`src/rtl/uart_tx_arb.sv`:
```
// uart_tx_arb
// -----------------------------------------------------------------------------
// Shares the single byte-wide uart_tx transmitter between the ADC sample
// stream and the command/response byte path. A 12-bit ADC sample is framed
// into a marked two-byte packet (bit 7 set only on the first byte). A command
// is sent as one raw byte. Arbitration is round-robin and happens only between
// packets, so a packet is never interleaved with the other requester's bytes.
// Each byte is launched with a one-cycle start pulse. The arbiter then waits
// for uart_tx_busy to rise, and then to fall, before it moves on.
//
// Optional feature (compile-time macro UART_TX_ARB_CKSUM_EN):
//   When defined, every sample packet carries a third byte
//   {2'b01, s[11:6] ^ s[5:0]}. Command packets are the same in both builds.
//
// Parameters:
//   WAIT_MAX         cycles allowed for uart_tx_busy to rise after a start
//                    pulse before the byte is declared lost (1..255)
//
// Ports:
//   uart_tx_arb_clk  baud clock, same net as the uart_tx bit clock
//   uart_tx_arb_rst  synchronous, active-high reset
//   smp_req/smp_data ADC sample request (held until ack) and 12-bit sample
//   smp_ack          one-cycle pulse when the sample is captured
//   cmd_req/cmd_data command byte request (held until ack) and byte
//   cmd_ack          one-cycle pulse when the command byte is captured
//   uart_tx_start    start pulse to uart_tx
//   uart_tx_data     byte to uart_tx, stable for the whole byte
//   uart_tx_busy     busy flag from uart_tx
//   arb_busy         high whenever a packet is in progress
//   arb_err          sticky busy-timeout flag, cleared only by reset
// -----------------------------------------------------------------------------
module uart_tx_arb #(
  parameter int unsigned WAIT_MAX = 15
) (
  input  logic        uart_tx_arb_clk,
  input  logic        uart_tx_arb_rst,
  input  logic        smp_req,
  input  logic [11:0] smp_data,
  output logic        smp_ack,
  input  logic        cmd_req,
  input  logic [7:0]  cmd_data,
  output logic        cmd_ack,
  output logic        uart_tx_start,
  output logic [7:0]  uart_tx_data,
  input  logic        uart_tx_busy,
  output logic        arb_busy,
  output logic        arb_err
);

  localparam logic [1:0] ST_IDLE      = 2'd0;
  localparam logic [1:0] ST_START     = 2'd1;
  localparam logic [1:0] ST_WAIT_BUSY = 2'd2;
  localparam logic [1:0] ST_WAIT_DONE = 2'd3;

  localparam logic GRANT_SMP = 1'b0;
  localparam logic GRANT_CMD = 1'b1;

  localparam logic [7:0] WAIT_LIMIT = 8'(WAIT_MAX);

  // Index of the last byte of a sample packet.
`ifdef UART_TX_ARB_CKSUM_EN
  localparam logic [1:0] SMP_LAST_IDX = 2'd2;
`else
  localparam logic [1:0] SMP_LAST_IDX = 2'd1;
`endif

  logic [1:0] state;
  logic       last_grant;
  logic [7:0] byte0;
  logic [7:0] byte1;
`ifdef UART_TX_ARB_CKSUM_EN
  logic [7:0] byte2;
`endif
  logic [1:0] last_idx;
  logic [1:0] idx;
  logic [7:0] wait_cnt;

  logic       grant_smp;
  logic       grant_cmd;
  logic [7:0] cur_byte;

  assign arb_busy = (state != ST_IDLE);

  // Round-robin choice. When both requesters are pending, the one not served
  // last wins. A lone requester always wins.
  always_comb begin
    grant_smp = 1'b0;
    grant_cmd = 1'b0;
    if (smp_req && cmd_req) begin
      if (last_grant == GRANT_CMD) begin
        grant_smp = 1'b1;
      end else begin
        grant_cmd = 1'b1;
      end
    end else if (smp_req) begin
      grant_smp = 1'b1;
    end else if (cmd_req) begin
      grant_cmd = 1'b1;
    end
  end

  // Select the packet byte that the current index points at.
  always_comb begin
    cur_byte = byte0;
    case (idx)
      2'd1:    cur_byte = byte1;
`ifdef UART_TX_ARB_CKSUM_EN
      2'd2:    cur_byte = byte2;
`endif
      default: cur_byte = byte0;
    endcase
  end

  // Packet sequencer. The start pulse and the data byte are registered out of
  // START, so they appear in the cycle after START. The same cycle is the
  // first WAIT_BUSY cycle.
  always_ff @(posedge uart_tx_arb_clk) begin
    if (uart_tx_arb_rst) begin
      state         <= ST_IDLE;
      last_grant    <= GRANT_CMD;
      byte0         <= 8'h00;
      byte1         <= 8'h00;
`ifdef UART_TX_ARB_CKSUM_EN
      byte2         <= 8'h00;
`endif
      last_idx      <= 2'd0;
      idx           <= 2'd0;
      wait_cnt      <= 8'd0;
      smp_ack       <= 1'b0;
      cmd_ack       <= 1'b0;
      uart_tx_start <= 1'b0;
      uart_tx_data  <= 8'h00;
      arb_err       <= 1'b0;
    end else begin
      smp_ack       <= 1'b0;
      cmd_ack       <= 1'b0;
      uart_tx_start <= 1'b0;
      case (state)
        ST_IDLE: begin
          if (grant_smp) begin
            byte0      <= {2'b10, smp_data[11:6]};
            byte1      <= {2'b00, smp_data[5:0]};
`ifdef UART_TX_ARB_CKSUM_EN
            byte2      <= {2'b01, smp_data[11:6] ^ smp_data[5:0]};
`endif
            last_idx   <= SMP_LAST_IDX;
            smp_ack    <= 1'b1;
            last_grant <= GRANT_SMP;
            idx        <= 2'd0;
            state      <= ST_START;
          end else if (grant_cmd) begin
            byte0      <= cmd_data;
            last_idx   <= 2'd0;
            cmd_ack    <= 1'b1;
            last_grant <= GRANT_CMD;
            idx        <= 2'd0;
            state      <= ST_START;
          end
        end

        ST_START: begin
          uart_tx_start <= 1'b1;
          uart_tx_data  <= cur_byte;
          wait_cnt      <= 8'd0;
          state         <= ST_WAIT_BUSY;
        end

        // Busy takes priority over the timeout. If busy rises in the cycle
        // the counter reaches its limit, the byte still counts as accepted.
        ST_WAIT_BUSY: begin
          if (uart_tx_busy) begin
            state <= ST_WAIT_DONE;
          end else begin
            wait_cnt <= wait_cnt + 8'd1;
            if (wait_cnt == WAIT_LIMIT - 8'd1) begin
              arb_err <= 1'b1;
              state   <= ST_IDLE;
            end
          end
        end

        ST_WAIT_DONE: begin
          if (!uart_tx_busy) begin
            if (idx != last_idx) begin
              idx   <= idx + 2'd1;
              state <= ST_START;
            end else begin
              state <= ST_IDLE;
            end
          end
        end

        default: state <= ST_IDLE;
      endcase
    end
  end

endmodule
```
`config.mk`:
```
export PLATFORM = asap7
export DESIGN_NAME = uart_tx_arb
export DESIGN_NICKNAME = d
export VERILOG_FILES = /design/src/rtl/uart_tx_arb.sv
export SDC_FILE = /design/constraint.sdc
export NUM_CORES = 1
export LEC_CHECK = 0
export CAP_MARGIN = 0
export CORE_MARGIN = 2
export CORE_UTILIZATION = 62
export CORNER = BC
export DETAILED_ROUTE_END_ITERATION = 6
export DONT_BUFFER_PORTS = 1
export MAX_ROUTING_LAYER = M5
export PLACE_DENSITY = 0.86
export SETUP_SLACK_MARGIN = 20.0
export SLEW_MARGIN = 10
export SYNTH_ARGS = -nofsm -noshare
export SYNTH_HDL_FRONTEND = slang
export SYNTH_SLANG_ARGS = --single-unit
```
`constraint.sdc`:
```
# times in ps, capacitances in fF
create_clock -name uart_tx_arb_clk -period 240 [get_ports uart_tx_arb_clk]
set_input_delay 48 -clock uart_tx_arb_clk [delete_from_list [all_inputs] [get_ports uart_tx_arb_clk]]
set_output_delay 48 -clock uart_tx_arb_clk [all_outputs]
set_load 1 [all_outputs]
```
== Yosys cells after proc, flatten, opt, wreduce, memory -nomap -nowiden ==
Index checks and enable logic that the tools add are counted.

* Add/sub/neg operators: 2
* Eq/ne operators: 11
* Mux-type cells: 30
* Bitwise gates (word level): 2
* Reductions and logical operators: 14

{| class="wikitable"
|+ Operators with widths
! cell !! count
|-
| 2-to-1 mux 8 bit || 4
|-
| 2-to-1 mux 2 bit || 10
|-
| one-hot mux 8 bit (2 select lines) || 1
|-
| 2-to-1 mux 1 bit || 13
|-
| adder 8 x 1 -> 8 bit, second input constant || 1
|-
| == test 8 x 4 -> 1 bit, second input constant || 1
|-
| one-hot mux 2 bit (4 select lines) || 1
|-
| nonzero test 2 bit || 4
|-
| inequality test 2 bit, second input constant || 3
|-
| inequality test 3 bit, second input constant || 2
|-
| AND reduction 2 bit || 3
|-
| AND reduction 3 bit || 2
|-
| == test 2 x 1 -> 1 bit, second input constant || 2
|-
| == test 2 bit, second input constant || 2
|-
| one-hot mux 2 bit (2 select lines) || 1
|-
| AND reduction 4 bit || 1
|-
| OR reduction 3 bit || 1
|-
| adder 2 x 1 -> 2 bit, second input constant || 1
|-
| zero test 2 bit || 1
|-
| inequality test 2 bit || 1
|-
| NOT 1 bit || 2
|-
| OR reduction 2 bit || 1
|-
| logical AND 1 bit || 1
|}

* Register bits after elaboration: 41
* Input bits: 25
* Output and inout port bits: 13
* Word-level logic and storage cells: 71

== Depth between registers and ports, before layout ==
Gate-level depths: netlist (run 1).

* Word-level depth: 6
* Gate-level depth with buffers: 6

== Least setup slack after synthesis (run 1) ==
Ideal clock, no wire load.

* Kind: input-to-reg
* Start point: input uart_tx_busy
* End point: register wait_cnt[6]
* Library setup time: 7.0 ps
* Arrival time: 174.3 ps
* Slack: 58.7 ps
* Stages on the path: 6
* Path buffers: 2
* Path through: BUFx6f OR4x1 OR5x1 BUFx6f OA211x2 OA21x2

* Word-level cells in the longest chain between the ends: 2

{| class="wikitable"
|+ RTL lines
! what !! line !! source
|-
| start, declared || 45 || <nowiki>input logic uart_tx_busy,</nowiki>
|-
| inequality test 2 bit (no line) || - ||
|-
| AND reduction 2 bit (no line) || - ||
|-
| end signal, assigned || 174 || <nowiki>wait_cnt <= wait_cnt + 8'd1;</nowiki>
|-
| end, declared || 76 || <nowiki>logic [7:0] wait_cnt;</nowiki>
|}

Every way passes these cells.
A chain may end at the register's enable or synchronous reset.

== Worst setup path in the final report (run 1) ==
* Start point: register state[0]
* End point: register byte0[4]

* Word-level cells in the longest chain between the ends: 2

{| class="wikitable"
|+ RTL lines
! what !! line !! source
|-
| start, declared || 67 || <nowiki>logic [1:0] state;</nowiki>
|-
| start signal, assigned || 119 || <nowiki>state <= ST_IDLE;</nowiki>
|-
| start signal, assigned || 150 || <nowiki>state <= ST_START;</nowiki>
|-
| start signal, assigned || 157 || <nowiki>state <= ST_START;</nowiki>
|-
| zero test 2 bit || 138 || <nowiki>case (state)</nowiki>
|-
| AND reduction 2 bit (no line) || - ||
|-
| end signal, assigned || 141 || <nowiki>byte0 <= {2'b10, smp_data[11:6]};</nowiki>
|-
| end signal, assigned || 152 || <nowiki>byte0 <= cmd_data;</nowiki>
|-
| end, declared || 69 || <nowiki>logic [7:0] byte0;</nowiki>
|}

Every way passes these cells.

==> impl_metrics.csv, run 1 <==
group,metric,value,unit
floorplanning,rows,24,
logic_synthesis,yosysWarnings,1,
detailed_routing,wl_per_cell,2.06,um
logic_synthesis,synthCells,209,
floorplanning,die_w,10.7,um
place,portBuffers,0,
setup_path,crit_path_start,"state[0]",
place,dp_worst_setup_slack,48.7,ps
clock_network,cts_tree,"done",
timing,period_share,80.8,%
detailed_routing,drt-pass1-iter-count,3,
setup_path,worstRegToRegCells,5,
clock_network,cts-root-buf,"BUFx2",
power_and_ir_drop,powerDensity,21100,nW/um2
setup_path,ff2ff_setup_slack,46,ps
floorplanning,io_pins,38,
logic_synthesis,synth_flop_cell,"DFFHQNx1",
detailed_routing,vias,1852,
power_and_ir_drop,ir_drop,4.49,mV
detailed_routing,postRouteAntennaNets,0,
final_layout,layout-drive-gt1-share,32.1,%
logic_synthesis,ys_seq_elements,40,
final_layout,finalNetCount,233,
place,dpl.hpwl,405,um
power_and_ir_drop,power.leakage,17.1,nW
clock_network,insertion_delay,41,ps
logic_synthesis,async_flop_share,0,%
timing,max_freq,5160,MHz
job,maxCapViolCount,0,
power_and_ir_drop,total_power,0.618,mW
hold_path,min_path_type,"in -> reg",
timing,fin_worst_skew,3.46,ps
clock_network,htree_levels,2,
timing,period_needed,194,ps
logic_synthesis,yosysSeqAreaShare,42.1,%
setup_path,cp-end-kind,"flop",
clock_network,postCtsSetupRepairBufs,0,
clock_network,clk_pin_slew,27,ps
floorplanning,core,42.7,um2
final_layout,n_antenna_cell,0,
logic_synthesis,synth_area_leaders,"DFFHQNx1 42%, OA211x2 7.2%, INVx1 5.4%",
timing,setup_viol,0,
logic_synthesis,syn_area,27.7,um2
logic_synthesis,ys_types,36,
final_layout,final_core_util,68.6,%
setup_path,worstPathArrival,226,ps
timing,drv_slew,0,
final_layout,fillers,215,
setup_path,r2r-start,"state[0]",
logic_synthesis,yosysMostFrequentCell,"DFFHQNx1",
place,dp.cells,246,
global_routing,grt-ovfl-total,0,
final_layout,fin_cells,257,
floorplanning,die_height,10.7,um
detailed_routing,routed_wl,529,um
outcome,outcome,"complete, no violations",
timing,timing.slew.headroom,72.0,%
timing,fin_hold_ws,4.90,ps
logic_synthesis,synth_area_per_cell,0.133,um2
setup_path,start_kind,"flop",
setup_path,cp.required,272,ps
clock_network,clockBufferDepth,2,
timing,grt_setup_unrepaired,"no",
timing,fin_setup_tns,0,ps
global_routing,grt_pass1_vias,1777,
global_routing,grt_max_degree,21,
final_layout,area_growth,5.68,%
detailed_routing,drc,0,
detailed_routing,drtIter0Drc,32,
timing,hold_viol,0,
global_routing,grt_util_all_layers,7.50,%
logic_synthesis,synth_top_cell_area_share,42.1,%
place,gp_congestion,0.594,
setup_path,regToRegEndpoint,"byte0[4]",
setup_path,cp-endpoint,"byte0[4]",
final_layout,multi_input_area,13.3,um2
setup_path,cp_max_fo,14,
place,place_area,28.1,um2
final_layout,final_area,29.3,um2
setup_path,path_class,"reg -> reg",
clock_network,cts_buffers,5,
floorplanning,initial_core_util,64.9,%
logic_synthesis,synth.largest_area_cell,"DFFHQNx1",
timing,tightest_slew,89.7,ps
final_layout,ff_latch_area,11.7,um2
logic_synthesis,ys_top_cells_by_count,"40 x DFFHQNx1, 34 x INVx1, 17 x OA211x2",
clock_network,cts_resized,0,
clock_network,clock-sinks,40,
logic_synthesis,synth.net_count,234,
timing,finalWorstSetupSlack,46.1,ps
global_routing,grt_pass1_wl,831,um
floorplanning,die_area,114,um2
detailed_routing,viasPerCell,7.21,
==> sequential cells by signal, summed over array words and instances (netlist names) <==
name	cells
arb_err	1
state	2
last_idx	1
byte1	6
idx	2
uart_tx_start	1
uart_tx_data	8
byte0	8
wait_cnt	8
last_grant	1
cmd_ack	1
smp_ack	1
==> critical path: stages (launching register included) <==
cell and delay, ps:
DFFHQNx1 57, AND2x2 23, INVx2 11, OR3x2 44, NOR2x2 21, AO222x2 25
==> cells by family (layout without fill, tap and decap cells) <==
group           count (synthesis)  after routing  synth area share (%)
flops                          40             40                  42.1
xor+xnor                        3              3                  1.74
simple gates                   60             60                  20.7
buf+inv                        48             48                  9.94
compound gates                 58             58                  25.5
==> cell type report <==
| type | instances | area share, % |
|---|---|---|
| timing repair buffer | 5 | 1.34 |
| clock buffer | 8 | 3.38 |
| sequential | 40 | 39.8 |
| inverter | 35 | 5.28 |
| multi-input combinational | 121 | 45.4 |
| tap | 48 | 4.78 |
==> placed cells by master, fill, tap and decap left out <==
cell,netlist,routed
AND2x2,14,14
AND3x1,5,5
AND4x1,1,1
AND5x1,2,2
AO21x1,10,10
AO221x1,1,1
AO222x2,5,5
AO22x1,1,1
AO32x1,1,1
AOI211x1,6,6
AOI21x1,6,6
AOI22x1,1,1
BUFx2,7,9
BUFx24,0,1
BUFx3,2,2
BUFx4f,1,1
DFFHQNx1,40,40
INVx1,34,34
INVx2,1,1
NAND2x1,11,11
NAND3x1,1,1
NOR2x1,8,8
NOR2x2,1,1
NOR3x1,1,1
OA211x2,17,17
OA21x2,8,8
OAI21x1,2,2
OR2x2,2,2
OR3x1,5,5
OR3x2,1,1
OR3x4,1,1
OR4x1,3,3
OR4x2,1,1
OR5x1,3,3
XNOR2x2,3,3
==> timing repair <==
item	CTS	global route
setup endpoints to repair	0	0
endpoints found under the hold margin	1	2
hold buffers	1	2
==> worst min-delay path by stage <==
stage | from | cells after the start | endpoint | slack, ps
after floorplan | uart_tx_data[0] | 1 | uart_tx_data[0] | 39
after global placement | uart_tx_data[5] | 1 | uart_tx_data[5] | 40
after detailed placement | uart_tx_data[3] | 1 | uart_tx_data[3] | 40
after CTS | uart_tx_arb_rst | 1 | wait_cnt[7] | 0.06
after global routing | cmd_data[6] | 1 | byte0[6] | 4
final | cmd_data[6] | 1 | byte0[6] | 5
==> per-layer routing <==
metal	track usage (%)	routed length [um]
M2	10.4	173
M3	10.6	230
M4	4.12	78
M5	3.39	46
M6	-	0
M7	-	0
==> power by group <==
part	total (mW)	internal (mW)	leakage, nW	switching, mW
registers	0.309	0.291	6.49	0.0182
clock network	0.185	0.0987	0.805	0.0859
logic	0.124	0.0583	9.78	0.0661
total	0.618	0.448	17.1	0.170
Note: power is estimated with default switching activity, not from simulation.
==> run 2, diff against run 1 <==
Settings changed: CORE_UTILIZATION 62 to 56, PLACE_DENSITY 0.86 to 0.83.
Clock period 240 ps to 160 ps, I/O delays scaled along.
==> run 2 against run 1 <==
  * The flow now finishes with violations (setup timing)
  * Die area is 6.6% higher
  * Power is 52% higher
  * Via count is 12% higher
  * Critical path depth stayed put
  * Hold slack worse by 0.45 ps
  * Non-clock buffer count is 50 higher
  * Routed wire length is 9.6% higher
  * Core utilization is 4.4 points higher
  * Register-to-register slack worse by 51 ps
  * Global-route usage hardly changed
  * Sequential share of layout area is 5.8 points lower
  * Combinational power is 120% higher
  * Largest cell class unchanged
  * Highest routed layer unchanged
==> impl_metrics.csv, run 2 (synthesis gave the netlist of run 1 again) <==
group,metric,value,unit
outcome,outcome,"complete, but fails checks",
outcome,violations,"setup timing",
detailed_routing,dr_wl_m4,76,um
timing,max_freq,6050,MHz
timing,finalWorstSetupSlack,-5.42,ps
final_layout,mostFrequentLayoutCell,"DFFHQNx1",
setup_path,cp_slowest_cell,"DFFHQNx1",
global_routing,grt_pass1_wl,899,um
place,gp_congestion,0.572,
floorplanning,die_area,122,um2
setup_path,cp_slowest_stage_delay,42,ps
hold_path,min_path_type,"in -> reg",
detailed_routing,route.m3.wl,264,um
clock_network,cts-root-buf,"BUFx2",
timing,grt_setup_unrepaired,"yes",
setup_path,ff2ff_setup_slack,-5,ps
setup_path,path_buf_inv,1,
floorplanning,core,47.0,um2
clock_network,cts_tree,"done",
detailed_routing,drtIter0Drc,43,
setup_path,path_delay_family,"simple AND/OR/NAND/NOR gates",
final_layout,finalNetCount,284,
floorplanning,rows,25,
final_layout,mostFrequentLayoutCells,"40 x DFFHQNx1, 32 x INVx1, 27 x BUFx2, 27 x BUFx3, 17 x OA211x2",
floorplanning,initial_core_util,58.9,%
timing,setup_viol,3,
clock_network,clock-sinks,40,
clock_network,htree_levels,2,
final_layout,layout-drive-gt1-share,47.7,%
global_routing,grt-ovfl-total,0,
power_and_ir_drop,total_power,0.941,mW
floorplanning,io_pins,38,
global_routing,grt_pass1_vias,1834,
setup_path,cp_max_fo,4,
detailed_routing,drt-pass1-iter-count,3,
final_layout,top_regs,"byte0: 8 flops, uart_tx_data: 8 flops, wait_cnt: 8 flops",
detailed_routing,vias,2071,
timing,fin_hold_ws,4.44,ps
timing,fin_worst_skew,4.74,ps
setup_path,start_kind,"flop",
setup_path,r2r-start,"state[0]",
power_and_ir_drop,power.leakage,22.5,nW
clock_network,cts_buffers,5,
detailed_routing,wl_per_cell,1.87,um
timing,tightest_slew,54.9,ps
power_and_ir_drop,ir_drop,5.50,mV
hold_path,whs_path_depth,2,
clock_network,clk_pin_slew,30,ps
place,portBuffers,0,
global_routing,grt_util_all_layers,7.46,%
timing,timing.slew.headroom,82.8,%
final_layout,area_growth,23.8,%
setup_path,regToRegEndpoint,"idx[1]",
detailed_routing,routed_wl,580,um
setup_path,worstPathArrival,195,ps
power_and_ir_drop,powerDensity,27400,nW/um2
timing,drv_slew,0,
setup_path,crit_chain,"BUFx3, OR3x4, AO21x1, OR5x1, NAND3x1",
global_routing,grt_max_degree,14,
place,dpl.hpwl,407,um
hold_path,whs_endpoint,"byte0[3]",
clock_network,insertion_delay,41,ps
detailed_routing,postRouteAntennaNets,0,
timing,fin_setup_tns,-11.5,ps
job,maxCapViolCount,0,
floorplanning,die_w,11.0,um
setup_path,cp-end-kind,"flop",
setup_path,worstRegToRegCells,5,
detailed_routing,wl_m2,207,um
timing,period_needed,165,ps
timing,hold_viol,0,
detailed_routing,viasPerCell,6.68,
final_layout,n_antenna_cell,0,
clock_network,clockBufferDepth,2,
floorplanning,die_height,11.0,um
hold_path,hold_start,"cmd_data[3]",
timing,period_share,103,%
setup_path,path_depth,5,
detailed_routing,drc,0,
setup_path,cp.required,189,ps
setup_path,path_class,"reg -> reg",
## run 2: cell count changes in the layout (fill, tap and decap cells not counted), moves of 3 or more
cell,before,now
AND2x4,0,4
BUFx3,2,27
BUFx2,9,27
BUFx6f,0,5
AND2x2,14,11
## run 2: routing by layer
metal / vias up / track usage, % / part of all wire, %
M1: 820 / - / -
M3: 134 / 10.5 / 46
M2: 1091 / 12.1 / 36
M6: 0 / - / 0
M4: 26 / 2.94 / 13
M5: 0 / 2.65 / 5.5
M7: - / - / 0
## run 2: layout make-up
| class | count | area [um2] |
|---|---|---|
| well taps | 50 | 1.46 |
| flip-flops and latches | 40 | 11.7 |
| fillers | 202 | 12.7 |
| inverters | 35 | 1.62 |
| multi-input cells | 122 | 14.0 |
| clock inverters | 2 | 0.175 |
| clock buffers | 6 | 0.481 |
| repair buffers | 55 | 4.96 |
## run 2: power by group
| group | internal (mW) | switching [mW] | total, mW |
|---|---|---|---|
| registers | 0.437 | 0.0243 | 0.461 |
| clock network | 0.0666 | 0.136 | 0.202 |
| logic | 0.150 | 0.127 | 0.277 |
## run 2: what timing repair did
action,4_1_cts,5_1_grt
pin swaps,25,8
setup endpoints to repair,36,35
gates resized for setup,16,1
cloned,1,0
hold endpoints to repair,25,3
setup buffers,8,2
hold buffers,19,3
## run 2: worst max-delay path by stage
stage                start          end  slack [ps]
3_3_place_gp   wait_cnt[4]  wait_cnt[5]          -1
6_report          state[0]       idx[1]          -5
2_1_floorplan     state[1]     byte1[2]         -10
3_5_place_dp      state[0]  wait_cnt[5]          -2
4_1_cts           state[0]       idx[1]          -4
5_1_grt           state[0]  wait_cnt[4]         -10
## run 2: metrics by stage
stage	worst slack [ps]	utilization, %	instances	cell area (um2)
global route	-10.5	73.0	310	34.3
finish	-5.42	73.0	310	34.3
CTS	-3.90	71.9	305	33.8
floorplan	-10.1	-	209	27.9
detailed placement	-1.93	64.1	269	30.2
global placement	-1.40	64.1	269	30.2
==> run 3, diff against run 2 <==
Settings changed: CORE_UTILIZATION 56 to 64, PLACE_DENSITY 0.83 to 0.88.
Clock period 160 ps to 210 ps, I/O delays scaled along.
==> run 3 against run 2 <==
  * The flow now finishes without violations
  * Global-route usage increased by 0.19 points
  * Power decreased by 23%
  * Count of clock-buffer cells in the layout unchanged
  * Clock skew decreased by 0.56 ps
  * Critical path type unchanged
  * Largest power group unchanged
==> impl_metrics.csv, run 3 (synthesis gave the netlist of run 1 again) <==
group,metric,value,unit
detailed_routing,drc,0,
floorplanning,rows,23,
timing,max_freq,5480,MHz
floorplanning,die_area,112,um2
place,gp_congestion,0.557,
global_routing,grt_pass1_vias,1708,
final_layout,finalNetCount,246,
timing,grt_setup_unrepaired,"no",
place,portBuffers,0,
final_layout,n_antenna_cell,0,
outcome,outcome,"complete, no violations",
floorplanning,initial_core_util,68.9,%
timing,period_share,86.8,%
detailed_routing,drt-pass1-iter-count,4,
setup_path,path_depth,6,
floorplanning,io_pins,38,
setup_path,path_delay_family,"simple AND/OR/NAND/NOR gates",
hold_path,min_path_type,"in -> reg",
timing,fin_hold_ws,3.09,ps
global_routing,grt_pass1_wl,831,um
power_and_ir_drop,total_power,0.727,mW
place,place_area,28.3,um2
hold_path,whs_path_depth,1,
detailed_routing,viasPerCell,7.04,
power_and_ir_drop,powerDensity,23900,nW/um2
setup_path,path_class,"reg -> reg",
setup_path,cp.required,243,ps
clock_network,cts_tree,"done",
setup_path,r2r-start,"state[1]",
hold_path,whs_endpoint,"byte0[4]",
power_and_ir_drop,ir_drop,8.13,mV
timing,period_needed,182,ps
clock_network,cts-root-buf,"BUFx2",
final_layout,area_growth,9.73,%
setup_path,start_kind,"flop",
clock_network,clk_pin_slew,31,ps
setup_path,cp_max_fo,7,
setup_path,ff2ff_setup_slack,28,ps
clock_network,insertion_delay,42,ps
final_layout,mostFrequentLayoutCell,"DFFHQNx1",
setup_path,cp-end-kind,"flop",
setup_path,cp_slowest_cell,"DFFHQNx1",
clock_network,htree_levels,2,
global_routing,grt_max_degree,15,
final_layout,final_area,30.4,um2
final_layout,mostFrequentLayoutCells,"39 x DFFHQNx1, 34 x INVx1, 17 x OA211x2",
final_layout,layout-drive-gt1-share,36.5,%
floorplanning,core,40.2,um2
setup_path,path_buf_inv,2,
detailed_routing,routed_wl,527,um
timing,fin_worst_skew,4.18,ps
timing,drv_slew,0,
timing,fin_setup_tns,0,ps
timing,timing.slew.headroom,78.1,%
global_routing,grt-ovfl-total,0,
clock_network,cts_buffers,5,
detailed_routing,drtIter0Drc,31,
job,maxCapViolCount,0,
setup_path,cp_slowest_stage_delay,53,ps
clock_network,clockBufferDepth,2,
setup_path,worstPathArrival,215,ps
setup_path,worstRegToRegCells,6,
timing,hold_viol,0,
power_and_ir_drop,power.leakage,18.4,nW
detailed_routing,wl_per_cell,1.97,um
setup_path,regToRegEndpoint,"byte1[1]",
final_layout,top_regs,"byte0: 8 flops, uart_tx_data: 8 flops, wait_cnt: 8 flops",
place,dpl.hpwl,407,um
detailed_routing,vias,1887,
global_routing,grt_util_all_layers,7.65,%
setup_path,crit_chain,"AND2x2, INVx2, OR3x2, BUFx3, NAND2x1, OA211x2",
hold_path,hold_start,"cmd_data[4]",
floorplanning,die_w,10.6,um
floorplanning,die_height,10.6,um
timing,setup_viol,0,
clock_network,clock-sinks,40,
detailed_routing,postRouteAntennaNets,0,
timing,tightest_slew,70.1,ps
==> run 3: changes by cell type in the layout (fill, tap and decap cells not counted), moves of 3 or more <==
cell,before,now
BUFx2,27,10
BUFx3,27,12
AND2x4,4,0
BUFx6f,5,1
AND2x2,11,14
==> run 3: timing repair <==
action / 4_1_cts / 5_1_grt
gates resized for setup: 1 / 0
endpoints found under the hold margin: 11 / 3
setup endpoints to repair: 5 / 5
setup buffers: 2 / 6
hold buffers: 2 / 3
pin swaps: 0 / 1
==> run 3: per-layer routing <==
metal	GRT usage [%]	vias to the layer above	wire length (um)
M5	2.53	0	30
M7	-	-	0
M4	3.91	25	78
M3	10.5	141	231
M6	-	0	0
M2	12.0	978	186
M1	-	743	-
==> run 3: cell type report <==
| type | instances | area [um2] |
|---|---|---|
| clock inverter | 2 | 0.190 |
| multi-input combinational | 121 | 13.3 |
| clock buffer | 6 | 0.802 |
| fill | 168 | 9.83 |
| timing repair buffer | 18 | 1.56 |
| inverter | 35 | 1.55 |
| sequential | 40 | 11.7 |
| tap | 46 | 1.34 |
==> run 3: report_power, final <==
part / internal (mW) / switching [mW]
clock: 0.103 / 0.109
sequential: 0.334 / 0.0200
combinational: 0.0817 / 0.0800
==> run 3: stage by stage <==
step	worst slack (ps)	instances	utilization, %
finish	27.7	268	75.6
global route	23.6	268	75.6
CTS	24.9	259	73.6
detailed placement	11.3	247	70.3
global placement	14.9	247	70.3
floorplan	33.0	209	-
==> run 3: worst max path at each step <==
stage / start / end / slack (ps)
floorplan: state[1] / byte1[2] / 33
global placement: state[0] / byte0[4] / 15
detailed placement: state[0] / byte0[1] / 11
CTS: state[1] / byte0[3] / 25
global route: state[1] / byte1[1] / 24
finish: state[1] / byte1[1] / 28
